### src/rtl/regfile_pkg.sv
// regfile_pkg: shared types and default sizing for the 2-read/1-write register file.
// Contents:
//   rf_state_t     - sweep FSM state (CLEAR zeroes storage, IDLE is normal use)
//   RF_*           - default parameters used by the datapath top
//   addr_in_range  - true when an address selects an implemented register
package regfile_pkg;

  typedef enum logic {
    ST_CLEAR = 1'b0,
    ST_IDLE  = 1'b1
  } rf_state_t;

  localparam int RF_DATA_W     = 16;
  localparam int RF_NUM_REGS   = 8;
  localparam int RF_RESULT_IDX = 3;
  localparam int RF_BYPASS     = 1;

  // Non-power-of-two depths leave holes at the top of the address space.
  function automatic logic addr_in_range(input logic [31:0] addr, input logic [31:0] num_regs);
    return (addr < num_regs);
  endfunction

endpackage

### src/rtl/regfile_read_port.sv
// regfile_read_port: one combinational read port of regfile_2r1w.
// Ports:
//   i_ready                 - file is in IDLE; all outputs are forced to 0 otherwise
//   i_rd_en / i_rd_addr     - read request
//   i_mem_flat / i_busy     - flattened storage and pending-write scoreboard
//   i_wr_en/_addr/_data     - same-cycle write, forwarded when BYPASS is set
//   i_rsv_en / i_rsv_addr   - same-cycle reserve (keeps a bypassed read busy)
//   o_rd_data / o_busy      - read data (0 when disabled) and pending flag
module regfile_read_port
  import regfile_pkg::*;
#(
  parameter int DATA_W   = RF_DATA_W,
  parameter int NUM_REGS = RF_NUM_REGS,
  parameter int ADDR_W   = $clog2(NUM_REGS),
  parameter int BYPASS   = RF_BYPASS
) (
  input  logic                       i_ready,
  input  logic                       i_rd_en,
  input  logic [ADDR_W-1:0]          i_rd_addr,
  input  logic [NUM_REGS*DATA_W-1:0] i_mem_flat,
  input  logic [NUM_REGS-1:0]        i_busy,
  input  logic                       i_wr_en,
  input  logic [ADDR_W-1:0]          i_wr_addr,
  input  logic [DATA_W-1:0]          i_wr_data,
  input  logic                       i_rsv_en,
  input  logic [ADDR_W-1:0]          i_rsv_addr,
  output logic [DATA_W-1:0]          o_rd_data,
  output logic                       o_busy
);

  localparam bit BYP_EN = (BYPASS != 32'sd0);

  logic              w_in_range;
  logic [ADDR_W-1:0] w_idx;
  logic              w_wr_hit;
  logic              w_rsv_hit;
  logic [DATA_W-1:0] w_stored;

  // Decode, range check, bypass selection and enable gating.
  always_comb begin
    w_in_range = addr_in_range(32'(i_rd_addr), 32'(NUM_REGS));
    // Out-of-range addresses are steered to entry 0 so the select stays inside the vector.
    w_idx      = w_in_range ? i_rd_addr : '0;
    w_wr_hit   = BYP_EN && i_wr_en && (i_wr_addr == i_rd_addr);
    w_rsv_hit  = i_rsv_en && (i_rsv_addr == i_rd_addr);
    w_stored   = i_mem_flat[w_idx*DATA_W +: DATA_W];
    if (!i_ready || !w_in_range) begin
      o_rd_data = '0;
      o_busy    = 1'b0;
    end else if (w_wr_hit) begin
      // Forwarded write clears pending, but a coincident reserve wins.
      o_rd_data = i_rd_en ? i_wr_data : '0;
      o_busy    = w_rsv_hit;
    end else begin
      o_rd_data = i_rd_en ? w_stored : '0;
      o_busy    = i_busy[w_idx];
    end
  end

endmodule

### src/rtl/regfile_2r1w.sv
// regfile_2r1w: parametrised register file, two combinational read ports, one
// write port, pending-write scoreboard and a zeroing sweep after reset/clr_req.
// Ports:
//   clk, reset                     - rising-edge clock, synchronous active-high reset
//   wr_en / wr_addr / wr_data      - write port (IDLE only)
//   rd_en_x / rd_addr_x            - read port A/B request
//   rd_data_x / busy_x             - read port A/B data and pending flag
//   rsv_en / rsv_addr              - mark a register pending (IDLE only)
//   clr_req                        - start a clear sweep (IDLE only)
//   ready                          - 1 in IDLE, 0 during the sweep
//   result                         - fixed tap of register RESULT_IDX
module regfile_2r1w
  import regfile_pkg::*;
#(
  parameter int DATA_W     = RF_DATA_W,
  parameter int NUM_REGS   = RF_NUM_REGS,
  parameter int ADDR_W     = $clog2(NUM_REGS),
  parameter int RESULT_IDX = RF_RESULT_IDX,
  parameter int BYPASS     = RF_BYPASS
) (
  input  logic              clk,
  input  logic              reset,
  input  logic              wr_en,
  input  logic [ADDR_W-1:0] wr_addr,
  input  logic [DATA_W-1:0] wr_data,
  input  logic              rd_en_a,
  input  logic [ADDR_W-1:0] rd_addr_a,
  output logic [DATA_W-1:0] rd_data_a,
  output logic              busy_a,
  input  logic              rd_en_b,
  input  logic [ADDR_W-1:0] rd_addr_b,
  output logic [DATA_W-1:0] rd_data_b,
  output logic              busy_b,
  input  logic              rsv_en,
  input  logic [ADDR_W-1:0] rsv_addr,
  input  logic              clr_req,
  output logic              ready,
  output logic [DATA_W-1:0] result
);

  localparam logic [ADDR_W-1:0] LAST_PTR = ADDR_W'(NUM_REGS - 1);

  rf_state_t                  r_state;
  logic [ADDR_W-1:0]          r_ptr;
  logic [DATA_W-1:0]          r_mem [NUM_REGS];
  logic [NUM_REGS-1:0]        r_busy;
  logic [NUM_REGS*DATA_W-1:0] w_mem_flat;
  logic                       w_idle;
  logic                       w_wr_ok;
  logic                       w_rsv_ok;

  assign w_idle   = (r_state == ST_IDLE);
  assign w_wr_ok  = w_idle && wr_en && addr_in_range(32'(wr_addr), 32'(NUM_REGS));
  assign w_rsv_ok = w_idle && rsv_en && addr_in_range(32'(rsv_addr), 32'(NUM_REGS));

  // Sweep FSM: CLEAR walks ptr over every register, IDLE waits for clr_req.
  always_ff @(posedge clk) begin
    if (reset) begin
      r_state <= ST_CLEAR;
      r_ptr   <= '0;
    end else begin
      case (r_state)
        ST_CLEAR: begin
          if (r_ptr == LAST_PTR) begin
            r_state <= ST_IDLE;
            r_ptr   <= '0;
          end else begin
            r_state <= ST_CLEAR;
            r_ptr   <= r_ptr + ADDR_W'(1);
          end
        end
        ST_IDLE: begin
          r_state <= clr_req ? ST_CLEAR : ST_IDLE;
          r_ptr   <= '0;
        end
        default: begin
          r_state <= ST_CLEAR;
          r_ptr   <= '0;
        end
      endcase
    end
  end

  // Reset-less storage so it maps onto distributed RAM; the sweep provides the zeroing.
  always_ff @(posedge clk) begin
    if (!reset && (r_state == ST_CLEAR)) begin
      r_mem[r_ptr] <= '0;
    end else if (!reset && w_wr_ok) begin
      r_mem[wr_addr] <= wr_data;
    end
  end

  // Pending-write scoreboard; the reserve update comes last so it wins on a shared address.
  always_ff @(posedge clk) begin
    if (reset) begin
      r_busy <= '0;
    end else if (w_idle && clr_req) begin
      r_busy <= '0;
    end else begin
      if (w_wr_ok) begin
        r_busy[wr_addr] <= 1'b0;
      end
      if (w_rsv_ok) begin
        r_busy[rsv_addr] <= 1'b1;
      end
    end
  end

  for (genvar g = 0; g < NUM_REGS; g++) begin : g_flat
    assign w_mem_flat[g*DATA_W +: DATA_W] = r_mem[g];
  end

  assign ready  = w_idle;
  assign result = w_idle ? r_mem[RESULT_IDX] : '0;

  regfile_read_port #(
    .DATA_W  (DATA_W),
    .NUM_REGS(NUM_REGS),
    .ADDR_W  (ADDR_W),
    .BYPASS  (BYPASS)
  ) u_port_a (
    .i_ready   (w_idle),
    .i_rd_en   (rd_en_a),
    .i_rd_addr (rd_addr_a),
    .i_mem_flat(w_mem_flat),
    .i_busy    (r_busy),
    .i_wr_en   (wr_en),
    .i_wr_addr (wr_addr),
    .i_wr_data (wr_data),
    .i_rsv_en  (rsv_en),
    .i_rsv_addr(rsv_addr),
    .o_rd_data (rd_data_a),
    .o_busy    (busy_a)
  );

  regfile_read_port #(
    .DATA_W  (DATA_W),
    .NUM_REGS(NUM_REGS),
    .ADDR_W  (ADDR_W),
    .BYPASS  (BYPASS)
  ) u_port_b (
    .i_ready   (w_idle),
    .i_rd_en   (rd_en_b),
    .i_rd_addr (rd_addr_b),
    .i_mem_flat(w_mem_flat),
    .i_busy    (r_busy),
    .i_wr_en   (wr_en),
    .i_wr_addr (wr_addr),
    .i_wr_data (wr_data),
    .i_rsv_en  (rsv_en),
    .i_rsv_addr(rsv_addr),
    .o_rd_data (rd_data_b),
    .o_busy    (busy_b)
  );

endmodule

### config.mk
export PLATFORM = ihp-sg13g2
export DESIGN_NAME = regfile_2r1w
export DESIGN_NICKNAME = d
export VERILOG_FILES = /design/src/rtl/regfile_pkg.sv /design/src/rtl/regfile_read_port.sv /design/src/rtl/regfile_2r1w.sv
export SDC_FILE = /design/constraint.sdc
export NUM_CORES = 1
export LEC_CHECK = 0
export BUFFER_PORTS_ARGS = -buffer_cell sg13g2_buf_4
export CORE_MARGIN = 25
export CORE_UTILIZATION = 40
export CTS_BUF_LIST = sg13g2_buf_2
export CTS_CLUSTER_DIAMETER = 100
export CTS_CLUSTER_SIZE = 4
export DETAILED_ROUTE_END_ITERATION = 7
export PLACE_DENSITY = 0.69
export RECOVER_POWER = 25
export SYNTH_ARGS = -nofsm -noshare
export SYNTH_HDL_FRONTEND = slang
export SYNTH_SLANG_ARGS = --single-unit
### constraint.sdc
create_clock -name clk -period 1.4 [get_ports clk]
set_input_delay 0.07 -clock clk [delete_from_list [all_inputs] [get_ports clk]]
set_output_delay 0.07 -clock clk [all_outputs]
set_load 0.005 [all_outputs]
==> results of run 1 <==
==> registers in the layout (all words and copies together), names as in the netlist <==
register / count
r_mem: 128
r_busy: 8
r_ptr: 3
ready: 1
==> how the worst max path moves through the flow <==
stage | slack (ps) | cells after the start | start | to
CTS | -0.06 | 7 | ready$_SDFF_PP0_ | rd_data_b[12]
global placement | 50 | 6 | ready$_SDFF_PP0_ | r_mem[7][12]$_DFFE_PP_
finish | 70 | 5 | r_mem[3][4]$_DFFE_PP_ | rd_data_a[4]
global route | -60 | 7 | ready$_SDFF_PP0_ | rd_data_a[5]
floorplan | 250 | 8 | ready$_SDFF_PP0_ | r_mem[7][10]$_DFFE_PP_
detailed placement | 40 | 6 | ready$_SDFF_PP0_ | r_mem[0][12]$_DFFE_PP_
==> cells by family after synthesis <==
| group | count (synthesis) | share of synthesized area [%] |
|---|---|---|
| muxes | 200 | 31.46 |
| DFF | 140 | 43.82 |
| AOI/OAI and AO/OA | 118 | 6.933 |
| xor gates and xnor gates | 14 | 1.298 |
| buffers and inverters | 91 | 8.498 |
| other | 1 | 0.04637 |
| and+or+nand+nor | 136 | 7.941 |
==> critical path, cell delays in order (launching register included) <==
cell,delay [ps]
dfrbpq_2,210
mux4_1,190
and2_1,80
a21oi_1,120
a21oi_1,110
buf_4,100
==> final cells by class <==
class	count	area (um2)
inverter	6	52.62
fill	2105	19100
timing repair buffer	213	2821
clock buffer	49	444.5
clock inverter	12	65.32
sequential	140	6891
tie	140	1016
multi-input combinational	468	7640
==> where the power goes <==
part | switching (mW) | internal [mW] | total [mW]
logic | 0.330 | 0.444 | 0.774
registers | 0.0278 | 5.43 | 5.46
clock network | 1.06 | 0.714 | 1.78
total | 1.42 | 6.59 | 8.01
==> placed cells by master, fill, tap and decap left out, types with 4 or more instances in the layout <==
cell           instances
and2_1                42
buf_8                 11
nand4_1                6
xor2_1                 7
nor2_1                 4
xnor2_1                7
dlygate4sd3_1         27
buf_4                 94
buf_2                 79
or3_1                  4
dfrbpq_2              18
inv_1                 15
mux2_2                10
a21oi_2               29
a21oi_1               46
nand3_1                8
nor2b_1               25
buf_1                 48
mux2_1               126
tiehi                140
mux4_1                64
dfrbpq_1             122
o21ai_1               42
nand2_1               19
nand2b_1               9
==> metrics by stage <==
step                      utilization (%)  instances  setup WS [ps]
after floorplan                         -        839          254.2
after global placement              45.84        930          53.01
after detailed placement            45.84        930          39.03
after CTS                           48.40       1016       -0.05573
after global routing                49.78       1028         -62.99
final                               49.78       1028          74.99
==> what timing repair did <==
action,CTS,global route
pin swaps,0,4
setup endpoints to repair,48,109
hold buffers,21,6
setup buffers,4,6
endpoints found under the hold margin,57,48
gates resized for setup,19,71
==> metal layers <==
| layer | vias to the layer above | track usage [%] | wire length (um) |
|---|---|---|---|
| Metal1 | 3212 | - | - |
| Metal2 | 2865 | 17.95 | 18690 |
| Metal3 | 107 | 11.45 | 14830 |
| Metal4 | 6 | 0.06311 | 549 |
| Metal5 | - | 0 | 11 |
==> summary.md, run 1 <==
| Metric | Value |
|---|---|
| Post-DP Area | `17430 um2` |
| Source of the worst hold timing path | `wr_addr[1]` |
| Setup tns final | `0 ps` |
| HP Class | `input pin to flop` |
| Proportion of layout cells with a drive suffix above 1 | `25.19%` |
| GR Util All Layers | `7.200%` |
| DR DRC count | `0` |
| Arr. time, crit path | `1260 ps` |
| Die Ht | `247.8 um` |
| Final min period | `1325 ps` |
| Worst Max-Slew Pin Slew | `255.2 ps` |
| Largest cells by area after synthesis | `dfrbpq_1, mux4_1, mux2_1` |
| Syn Area/Cell | `22.36 um2` |
| Flops & latches, synth | `140` |
| Status | `finished with violations` |
| Power, Total | `8.007 mW` |
| Mapped Area | `15650 um2` |
| Max_cap viols | `0` |
| IO buf count | `85` |
| Nets | `1053` |
| Post-route ant nets | `0` |
| Cell with the most instances after synthesis | `dfrbpq_1` |
| Wire length per cell | `33.15 um` |
| CP endpoint kind | `primary output` |
| Cell variety after synth | `34` |
| Skew-Pair Late Insertion Delay | `460 ps` |
| Worst R2R Setup Slack | `70 ps` |
| Via count of the routed design | `6190` |
| Critical path required time | `1330 ps` |
| Worst Clk Skew | `21.83 ps` |
| RSZ-0062 raised after global routing | `true` |
| Failing checks | `max-fanout violations` |
| Vias per cell | `6.021` |
| Max-fanout violation count | `1` |
| Crit share post-route | `94.64%` |
| First-pass GRT wire length | `50130 um` |
| Mapped Cells | `700` |
| Hold EP | `r_busy[3]$_SDFF_PP0_` |
| Clock-pin slew on the worst setup and hold paths | `60 ps` |
| Vias in the first global route | `6495` |
| PwrDens | `423.0 nW/um2` |
| Critical R2R Launch | `ready$_SDFF_PP0_` |
| Clock sinks | `140` |
| Ant diodes | `0` |
| DIE WIDTH | `247.8 um` |
| Commonest cells post-synth | `dfrbpq_1, mux2_1, a21oi_1, mux4_1, and2_1` |
| R2R Path End | `r_mem[6][15]$_DFFE_PP_` |
| Crit Path Max Fanout | `4` |
| Type of the worst setup path | `flop to primary output` |
| P&R area growth vs syn | `20.96%` |
| DPL Wire Length | `25390 um` |
| Worst-case clock buffer depth | `3` |
| Synth Flop Type | `dfrbpq_1` |
| Max-slew violations | `0` |
| Core area | `38030 um2` |
| Hold Slack | `55.07 ps` |
| GR Overflow Total | `0` |
| Cell area after layout | `18930 um2` |
| Startpoint Class | `flop` |
| Normalized max-slew margin | `89.82%` |
| Synthesis Warnings | `1` |
| 1st-pass router iterations | `5` |
| WHS Path Cells | `5` |
| Leakage Power | `1317 nW` |
| Row count | `51` |
| Sequential share of the synthesized area | `43.82%` |
| Root buffer cell | `buf_2` |
| H-tree depth | `5` |
| Initial Utilization | `41.15%` |
| Io pins | `86` |
| RePlAce Congestion | `0.4954` |
| Max Clk Rate | `0.7547 GHz` |
| Antenna violations before repair | `0` |
| WL final | `34080 um` |
| Largest net degree at the start of global routing | `17` |
| Num CTS Buffers | `49` |
| Setup violators final | `0` |
| Post-synth top area share | `43.82%` |
| Tap cell count | `0` |
| Initial DRC count | `308` |
| Worst R2R Path Depth | `7` |
| VDD IR max | `4.578 mV` |
| Final hold violation count | `0` |
| Synth area leader | `dfrbpq_1` |
| Die Area | `61410 um2` |
| CTS tree | `built` |
Note: power is estimated with default switching activity, not from simulation.
==> run 2: changes to the inputs <==
--- a/config.mk
+++ b/config.mk
@@ -12,7 +12,7 @@
 export CTS_CLUSTER_DIAMETER = 100
 export CTS_CLUSTER_SIZE = 4
 export DETAILED_ROUTE_END_ITERATION = 7
-export PLACE_DENSITY = 0.69
+export PLACE_DENSITY = 0.64
 export RECOVER_POWER = 25
 export SYNTH_ARGS = -nofsm -noshare
 export SYNTH_HDL_FRONTEND = slang
==> summary.md, run 2 (synthesis gave the netlist of run 1 again) <==
| Metric | Value |
|---|---|
| Crit share post-route | `94.60% (about the same)` |
| Tap cell count | `0 (unchanged)` |
| Worst Max-Slew Pin Slew | `231.5 ps (-23.70 ps)` |
| Die Area | `61410 um2 (unchanged)` |
| Setup violators final | `0 (unchanged)` |
| Filler Cell Count | `2132 (+1.3%)` |
| Antenna violations before repair | `0 (unchanged)` |
| Max_cap viols | `0 (unchanged)` |
| GR Overflow Total | `0 (unchanged)` |
| Largest net degree at the start of global routing | `17 (unchanged)` |
| CTS tree | `built` |
| 1st-pass router iterations | `4 (-1)` |
| VDD IR max | `4.887 mV (+6.8%)` |
| Row count | `51 (unchanged)` |
| WL final | `33750 um (-0.96%)` |
| Root buffer cell | `buf_2` |
| Critical R2R Launch | `ready$_SDFF_PP0_` |
| Startpoint Class | `flop` |
| IO buf count | `85 (unchanged)` |
| Vias per cell | `5.988 (-0.55%)` |
| Fin cells | `1024 (-0.39%)` |
| Final min period | `1324 ps (-0.5771 ps)` |
| Crit path launch | `ready$_SDFF_PP0_` |
| Commonest non-fill, non-tap cell in the layout | `tiehi` |
| Io pins | `86 (unchanged)` |
| Max-slew violations | `0 (unchanged)` |
| Worst-case clock buffer depth | `3 (unchanged)` |
| Largest register FFs | `128 (unchanged)` |
| P&R area growth vs syn | `20.17%` |
| CP endpoint kind | `flop` |
| Clock sinks | `140 (unchanged)` |
| Arr. time, crit path | `1630 ps (+370 ps)` |
| Largest regs | `r_mem (128), r_busy (8), r_ptr (3)` |
| Leakage Power | `1319 nW (+0.13%)` |
| Normalized max-slew margin | `90.77% (+0.95 points)` |
| Via count of the routed design | `6132 (-0.94%)` |
| Ant diodes | `0 (unchanged)` |
| Crit Path Max Fanout | `7 (+3)` |
| Post-Place Cells | `929 (-0.11%)` |
| Biggest register | `r_mem` |
| Max Clk Rate | `0.7550 GHz (about the same)` |
| Proportion of layout cells with a drive suffix above 1 | `24.71% (-0.49 points)` |
| Power, Total | `7.981 mW (-0.33%)` |
| Vias in the first global route | `6546 (+0.79%)` |
| Final hold violation count | `0 (unchanged)` |
| DPL Wire Length | `25380 um (about the same)` |
| RSZ-0062 raised after global routing | `true` |
| Wire length per cell | `32.96 um (-0.58%)` |
| Clock-pin slew on the worst setup and hold paths | `60 ps (about the same)` |
| DR DRC count | `0 (unchanged)` |
| PwrDens | `424.4 nW/um2 (+0.33%)` |
| First-pass GRT wire length | `50060 um (-0.13%)` |
| Initial DRC count | `301 (-2.3%)` |
| Skew-Pair Late Insertion Delay | `430 ps (-30 ps)` |
| GR Util All Layers | `7.223% (+0.023 points)` |
| Critical path required time | `1710 ps (+380 ps)` |
| Worst Clk Skew | `16.02 ps (-5.806 ps)` |
| Nets | `1049 (-0.38%)` |
| Source of the worst hold timing path | `wr_addr[2]` |
| DIE WIDTH | `247.8 um (unchanged)` |
| Setup tns final | `0 ps (unchanged)` |
| RePlAce Congestion | `0.4925 (-0.59%)` |
| Max-fanout violation count | `1 (unchanged)` |
| Failing checks | `max-fanout violations` |
| Initial Utilization | `41.15% (unchanged)` |
| Core area | `38030 um2 (unchanged)` |
| Num CTS Buffers | `49 (unchanged)` |
| Die Ht | `247.8 um (unchanged)` |
| Status | `finished with violations` |
| Commonest cells after routing, fill and taps aside | `tiehi, mux2_1, dfrbpq_1, buf_4, buf_2` |
| H-tree depth | `5 (unchanged)` |
| Type of the worst setup path | `flop to flop` |
| Post-route ant nets | `0 (unchanged)` |
| HP Class | `input pin to flop` |
==> run 2: cell types whose count changed in the layout (fill, tap and decap cells not counted), moves of 2 or more <==
cell and change:
buf_1 +7, a21oi_1 +6, a21oi_2 -6, and2_1 +3, dfrbpq_2 +14, buf_2 -9, buf_8 -2, dfrbpq_1 -14
and2_2 -3
==> run 2: metrics by stage <==
stage	util (%)	setup slack, ps	instance area, um2	hold WS (ps)
2_1_floorplan	-	254.2	16660	185.4
3_3_place_gp	45.84	102.8	17430	243.0
3_5_place_dp	45.84	96.21	17430	247.2
4_1_cts	48.48	12.12	18440	0.2895
5_1_grt	49.45	-47.34	18810	23.98
6_report	49.45	75.57	18810	68.55
==> run 2: worst max-delay path, stage by stage (launching register included) <==
cell	delay (ps)
dfrbpq_2	200
buf_8	90
buf_1	80
or2_1	120
a21oi_2	110
nor2b_2	220
buf_2	190
mux2_1	180
==> run 2: final timing paths <==
| check | to | slack, ps | depth (start not counted) |
|---|---|---|---|
| worst max-delay path | r_mem[6][12]$_DFFE_PP_ | 80 | 7 |
| worst min-delay path | r_busy[4]$_SDFF_PP0_ | 70 | 5 |
| worst min register to register | r_mem[1][8]$_DFFE_PP_ | 340 | 1 |
| worst max register to register | r_mem[6][12]$_DFFE_PP_ | 80 | 7 |
==> run 2: what timing repair did <==
action / in CTS / in global routing
pin swaps: 0 / 2
cloned: 0 / 0
hold buffers: 20 / 8
setup buffers: 3 / 4
gates resized for setup: 24 / 56
hold endpoints to repair: 40 / 56
setup endpoints to repair: 46 / 72
==> run 2: layout make-up <==
class                   instances  area, um2  area share, %
multi-input cells             468       7606          40.44
flip-flops and latches        140       6916          36.77
repair buffers                209       2714          14.43
tie cells                     140       1016          5.402
clock buffers                  49      444.5          2.363
clock inverters                12      65.32         0.3473
inverters                       6      45.36         0.2412
==> run 2: per-layer routing <==
| metal | GRT usage [%] | routed length (um) | share of wire, % |
|---|---|---|---|
| Metal2 | 18.06 | 18510 | 55 |
| Metal3 | 11.44 | 14600 | 43 |
| Metal4 | 0.07012 | 638 | 1.9 |
| Metal5 | 0 | 0 | 0 |
==> run 2: report_power, final <==
part / switching [mW] / internal [mW]
Combinational: 0.322 / 0.439
Clock: 1.05 / 0.714
Sequential: 0.0259 / 5.43
==> run 3: changes to the inputs <==
--- a/config.mk
+++ b/config.mk
@@ -7,12 +7,12 @@
 export LEC_CHECK = 0
 export BUFFER_PORTS_ARGS = -buffer_cell sg13g2_buf_4
 export CORE_MARGIN = 25
-export CORE_UTILIZATION = 40
+export CORE_UTILIZATION = 55
 export CTS_BUF_LIST = sg13g2_buf_2
 export CTS_CLUSTER_DIAMETER = 100
 export CTS_CLUSTER_SIZE = 4
 export DETAILED_ROUTE_END_ITERATION = 7
-export PLACE_DENSITY = 0.64
+export PLACE_DENSITY = 0.82
 export RECOVER_POWER = 25
 export SYNTH_ARGS = -nofsm -noshare
 export SYNTH_HDL_FRONTEND = slang
==> summary.md, run 3 (synthesis gave the netlist of run 1 again) <==
| Metric | Value |
|---|---|
| PwrDens | `426.5 nW/um2 (+0.51%)` |
| Filler Cell Count | `1250 (-41%)` |
| GR Util All Layers | `8.918% (+1.7 points)` |
| Die Area | `47830 um2 (-22%)` |
| Initial DRC count | `289 (-4.0%)` |
| Crit Path Max Fanout | `6 (-1)` |
| Hold Slack | `26.32 ps (-42.23 ps)` |
| Ant diodes | `0 (unchanged)` |
| Max-slew violations | `0 (unchanged)` |
| Critical R2R Launch | `ready$_SDFF_PP0_` |
| WL final | `32540 um (-3.6%)` |
| Worst Max-Slew Pin Slew | `264.7 ps (+33.26 ps)` |
| Worst R2R Path Depth | `8 (+1)` |
| Core area | `27940 um2 (-27%)` |
| Clock sinks | `140 (unchanged)` |
| Die Ht | `218.7 um (-12%)` |
| DIE WIDTH | `218.7 um (-12%)` |
| Antenna violations before repair | `0 (unchanged)` |
| H-tree depth | `5 (unchanged)` |
| Worst Clk Skew | `20.10 ps (+4.077 ps)` |
| DR DRC count | `0 (unchanged)` |
| Global routing's busiest layer | `Metal2` |
| Worst-case clock buffer depth | `3 (unchanged)` |
| Via count of the routed design | `6243 (+1.8%)` |
| CP endpoint kind | `flop` |
| HP Class | `input pin to flop` |
| First-pass GRT wire length | `48410 um (-3.3%)` |
| Status | `finished with violations` |
| Largest register FFs | `128 (unchanged)` |
| Nets | `1052 (+0.29%)` |
| Worst R2R Setup Slack | `60 ps (-20 ps)` |
| Metal4 GRT Util | `0.05506% (-0.015 points)` |
| VDD IR max | `4.347 mV (-11%)` |
| Hold EP | `r_busy[6]$_SDFF_PP0_` |
| Setup violators final | `0 (unchanged)` |
| Final core utilization | `66.89% (+17 points)` |
| Initial Utilization | `56.01% (+15 points)` |
| Normalized max-slew margin | `89.44% (-1.3 points)` |
| Root buffer cell | `buf_2` |
| Cell area after layout | `18690 um2 (-0.63%)` |
| Critical path required time | `1700 ps (about the same)` |
| Failing checks | `max-fanout violations` |
| Commonest non-fill, non-tap cell in the layout | `tiehi` |
| Clock-pin slew on the worst setup and hold paths | `70 ps (about the same)` |
| RePlAce Congestion | `0.5202 (+5.6%)` |
| Startpoint Class | `flop` |
| Post-route ant nets | `0 (unchanged)` |
| Largest net degree at the start of global routing | `17 (unchanged)` |
| Wire length per cell | `31.68 um (-3.9%)` |
| CTS tree | `built` |
| RSZ-0062 raised after global routing | `true` |
| Grt Metal2 use | `22.63% (+4.6 points)` |
| Source of the worst hold timing path | `wr_addr[1]` |
| Row count | `44 (-14%)` |
| IO buf count | `85 (unchanged)` |
| Tap cell count | `0 (unchanged)` |
| Vias per cell | `6.079 (+1.5%)` |
| Crit share post-route | `95.88% (+1.3 points)` |
| Biggest register | `r_mem` |
| Arr. time, crit path | `1640 ps (about the same)` |
| Post-DP Area | `17370 um2 (-0.39%)` |
| Io pins | `86 (unchanged)` |
| Proportion of layout cells with a drive suffix above 1 | `22.20% (-2.5 points)` |
| GR Overflow Total | `0 (unchanged)` |
| Type of the worst setup path | `flop to flop` |
| R2R Path End | `r_busy[5]$_SDFF_PP0_` |
| Max Clk Rate | `0.7450 GHz (-1.3%)` |
| Commonest cells after routing, fill and taps aside | `tiehi, mux2_1, dfrbpq_1, buf_4, buf_2` |
| Final hold violation count | `0 (unchanged)` |
| GRT Metal3 Usage | `13.93% (+2.5 points)` |
| DPL Wire Length | `24110 um (-5.0%)` |
| Max-fanout violation count | `1 (unchanged)` |
| Register area | `6887 um2 (-0.42%)` |
| Num CTS Buffers | `49 (unchanged)` |
| Max_cap viols | `0 (unchanged)` |
| Area taken by multi-input logic gates | `7579 um2 (-0.36%)` |
| Vias in the first global route | `6537 (-0.14%)` |
| Skew-Pair Late Insertion Delay | `430 ps (about the same)` |
| Leakage Power | `709.9 nW (-46%)` |
| 1st-pass router iterations | `5 (+1)` |
| Largest regs | `r_mem (128), r_busy (8), r_ptr (3)` |
| WHS Path Cells | `4 (-1)` |
| P&R area growth vs syn | `19.42%` |
| Final min period | `1342 ps (+17.90 ps)` |
run 3: final cells by class:
class / count / area share, %
Multi-Input combinational cell: 468 / 40.55
Sequential cell: 140 / 36.85
Timing Repair Buffer: 212 / 14.21
Tie cell: 140 / 5.436
Clock buffer: 49 / 2.378
Clock inverter: 12 / 0.3495
Inverter: 6 / 0.2233
run 3: worst max-delay path, cell delays in order, from the launching register on:
cell and delay, ps:
dfrbpq_2 210, buf_8 80, buf_8 80, nand2_2 70, buf_1 90, nor2_2 100
nand3_1 90, dlygate4sd3_1 390, a21oi_1 90
run 3: metal layers:
layer / routed length, um / share of wire, %
Metal5: 23 / 0.071
Metal4: 834 / 2.6
Metal3: 14010 / 43
Metal2: 17670 / 54
run 3: repair_timing:
| action | CTS | global route |
|---|---|---|
| pin swaps | 0 | 4 |
| endpoints found under the hold margin | 60 | 60 |
| hold buffers | 20 | 11 |
| resized for setup | 15 | 43 |
| setup endpoints to repair | 42 | 144 |
| setup buffers | 1 | 6 |
run 3: worst max path at each step:
stage / start / end / slack [ps] / cells after the start
after global routing: r_mem[3][1]$_DFFE_PP_ / rd_data_a[1] / -80 / 5
after global placement: ready$_SDFF_PP0_ / r_mem[2][5]$_DFFE_PP_ / 70 / 5
after floorplan: ready$_SDFF_PP0_ / r_mem[7][10]$_DFFE_PP_ / 250 / 8
final: ready$_SDFF_PP0_ / r_busy[5]$_SDFF_PP0_ / 60 / 8
after detailed placement: ready$_SDFF_PP0_ / r_mem[2][12]$_DFFE_PP_ / 110 / 5
after CTS: ready$_SDFF_PP0_ / busy_a / -4 / 7
run 3: power breakdown:
group	internal (mW)	switching, mW	total (mW)
combinational	0.439	0.323	0.762
clock	0.715	1.04	1.76
sequential	5.43	0.0267	5.45
total	6.58	1.39	7.97
run 3: metrics by stage:
| stage | worst slack [ps] | std cells | power (mW) | TNS, ps |
|---|---|---|---|---|
| after global routing | -75.54 | 1027 | 8.200 | -423.2 |
| after global placement | 67.25 | 928 | 6.225 | 0 |
| after detailed placement | 107.5 | 928 | 6.232 | 0 |
| after floorplan | 254.2 | 839 | 6.103 | 0 |
| after CTS | -3.963 | 1010 | 7.917 | -3.963 |
| final | 57.67 | 1027 | 7.972 | 0 |
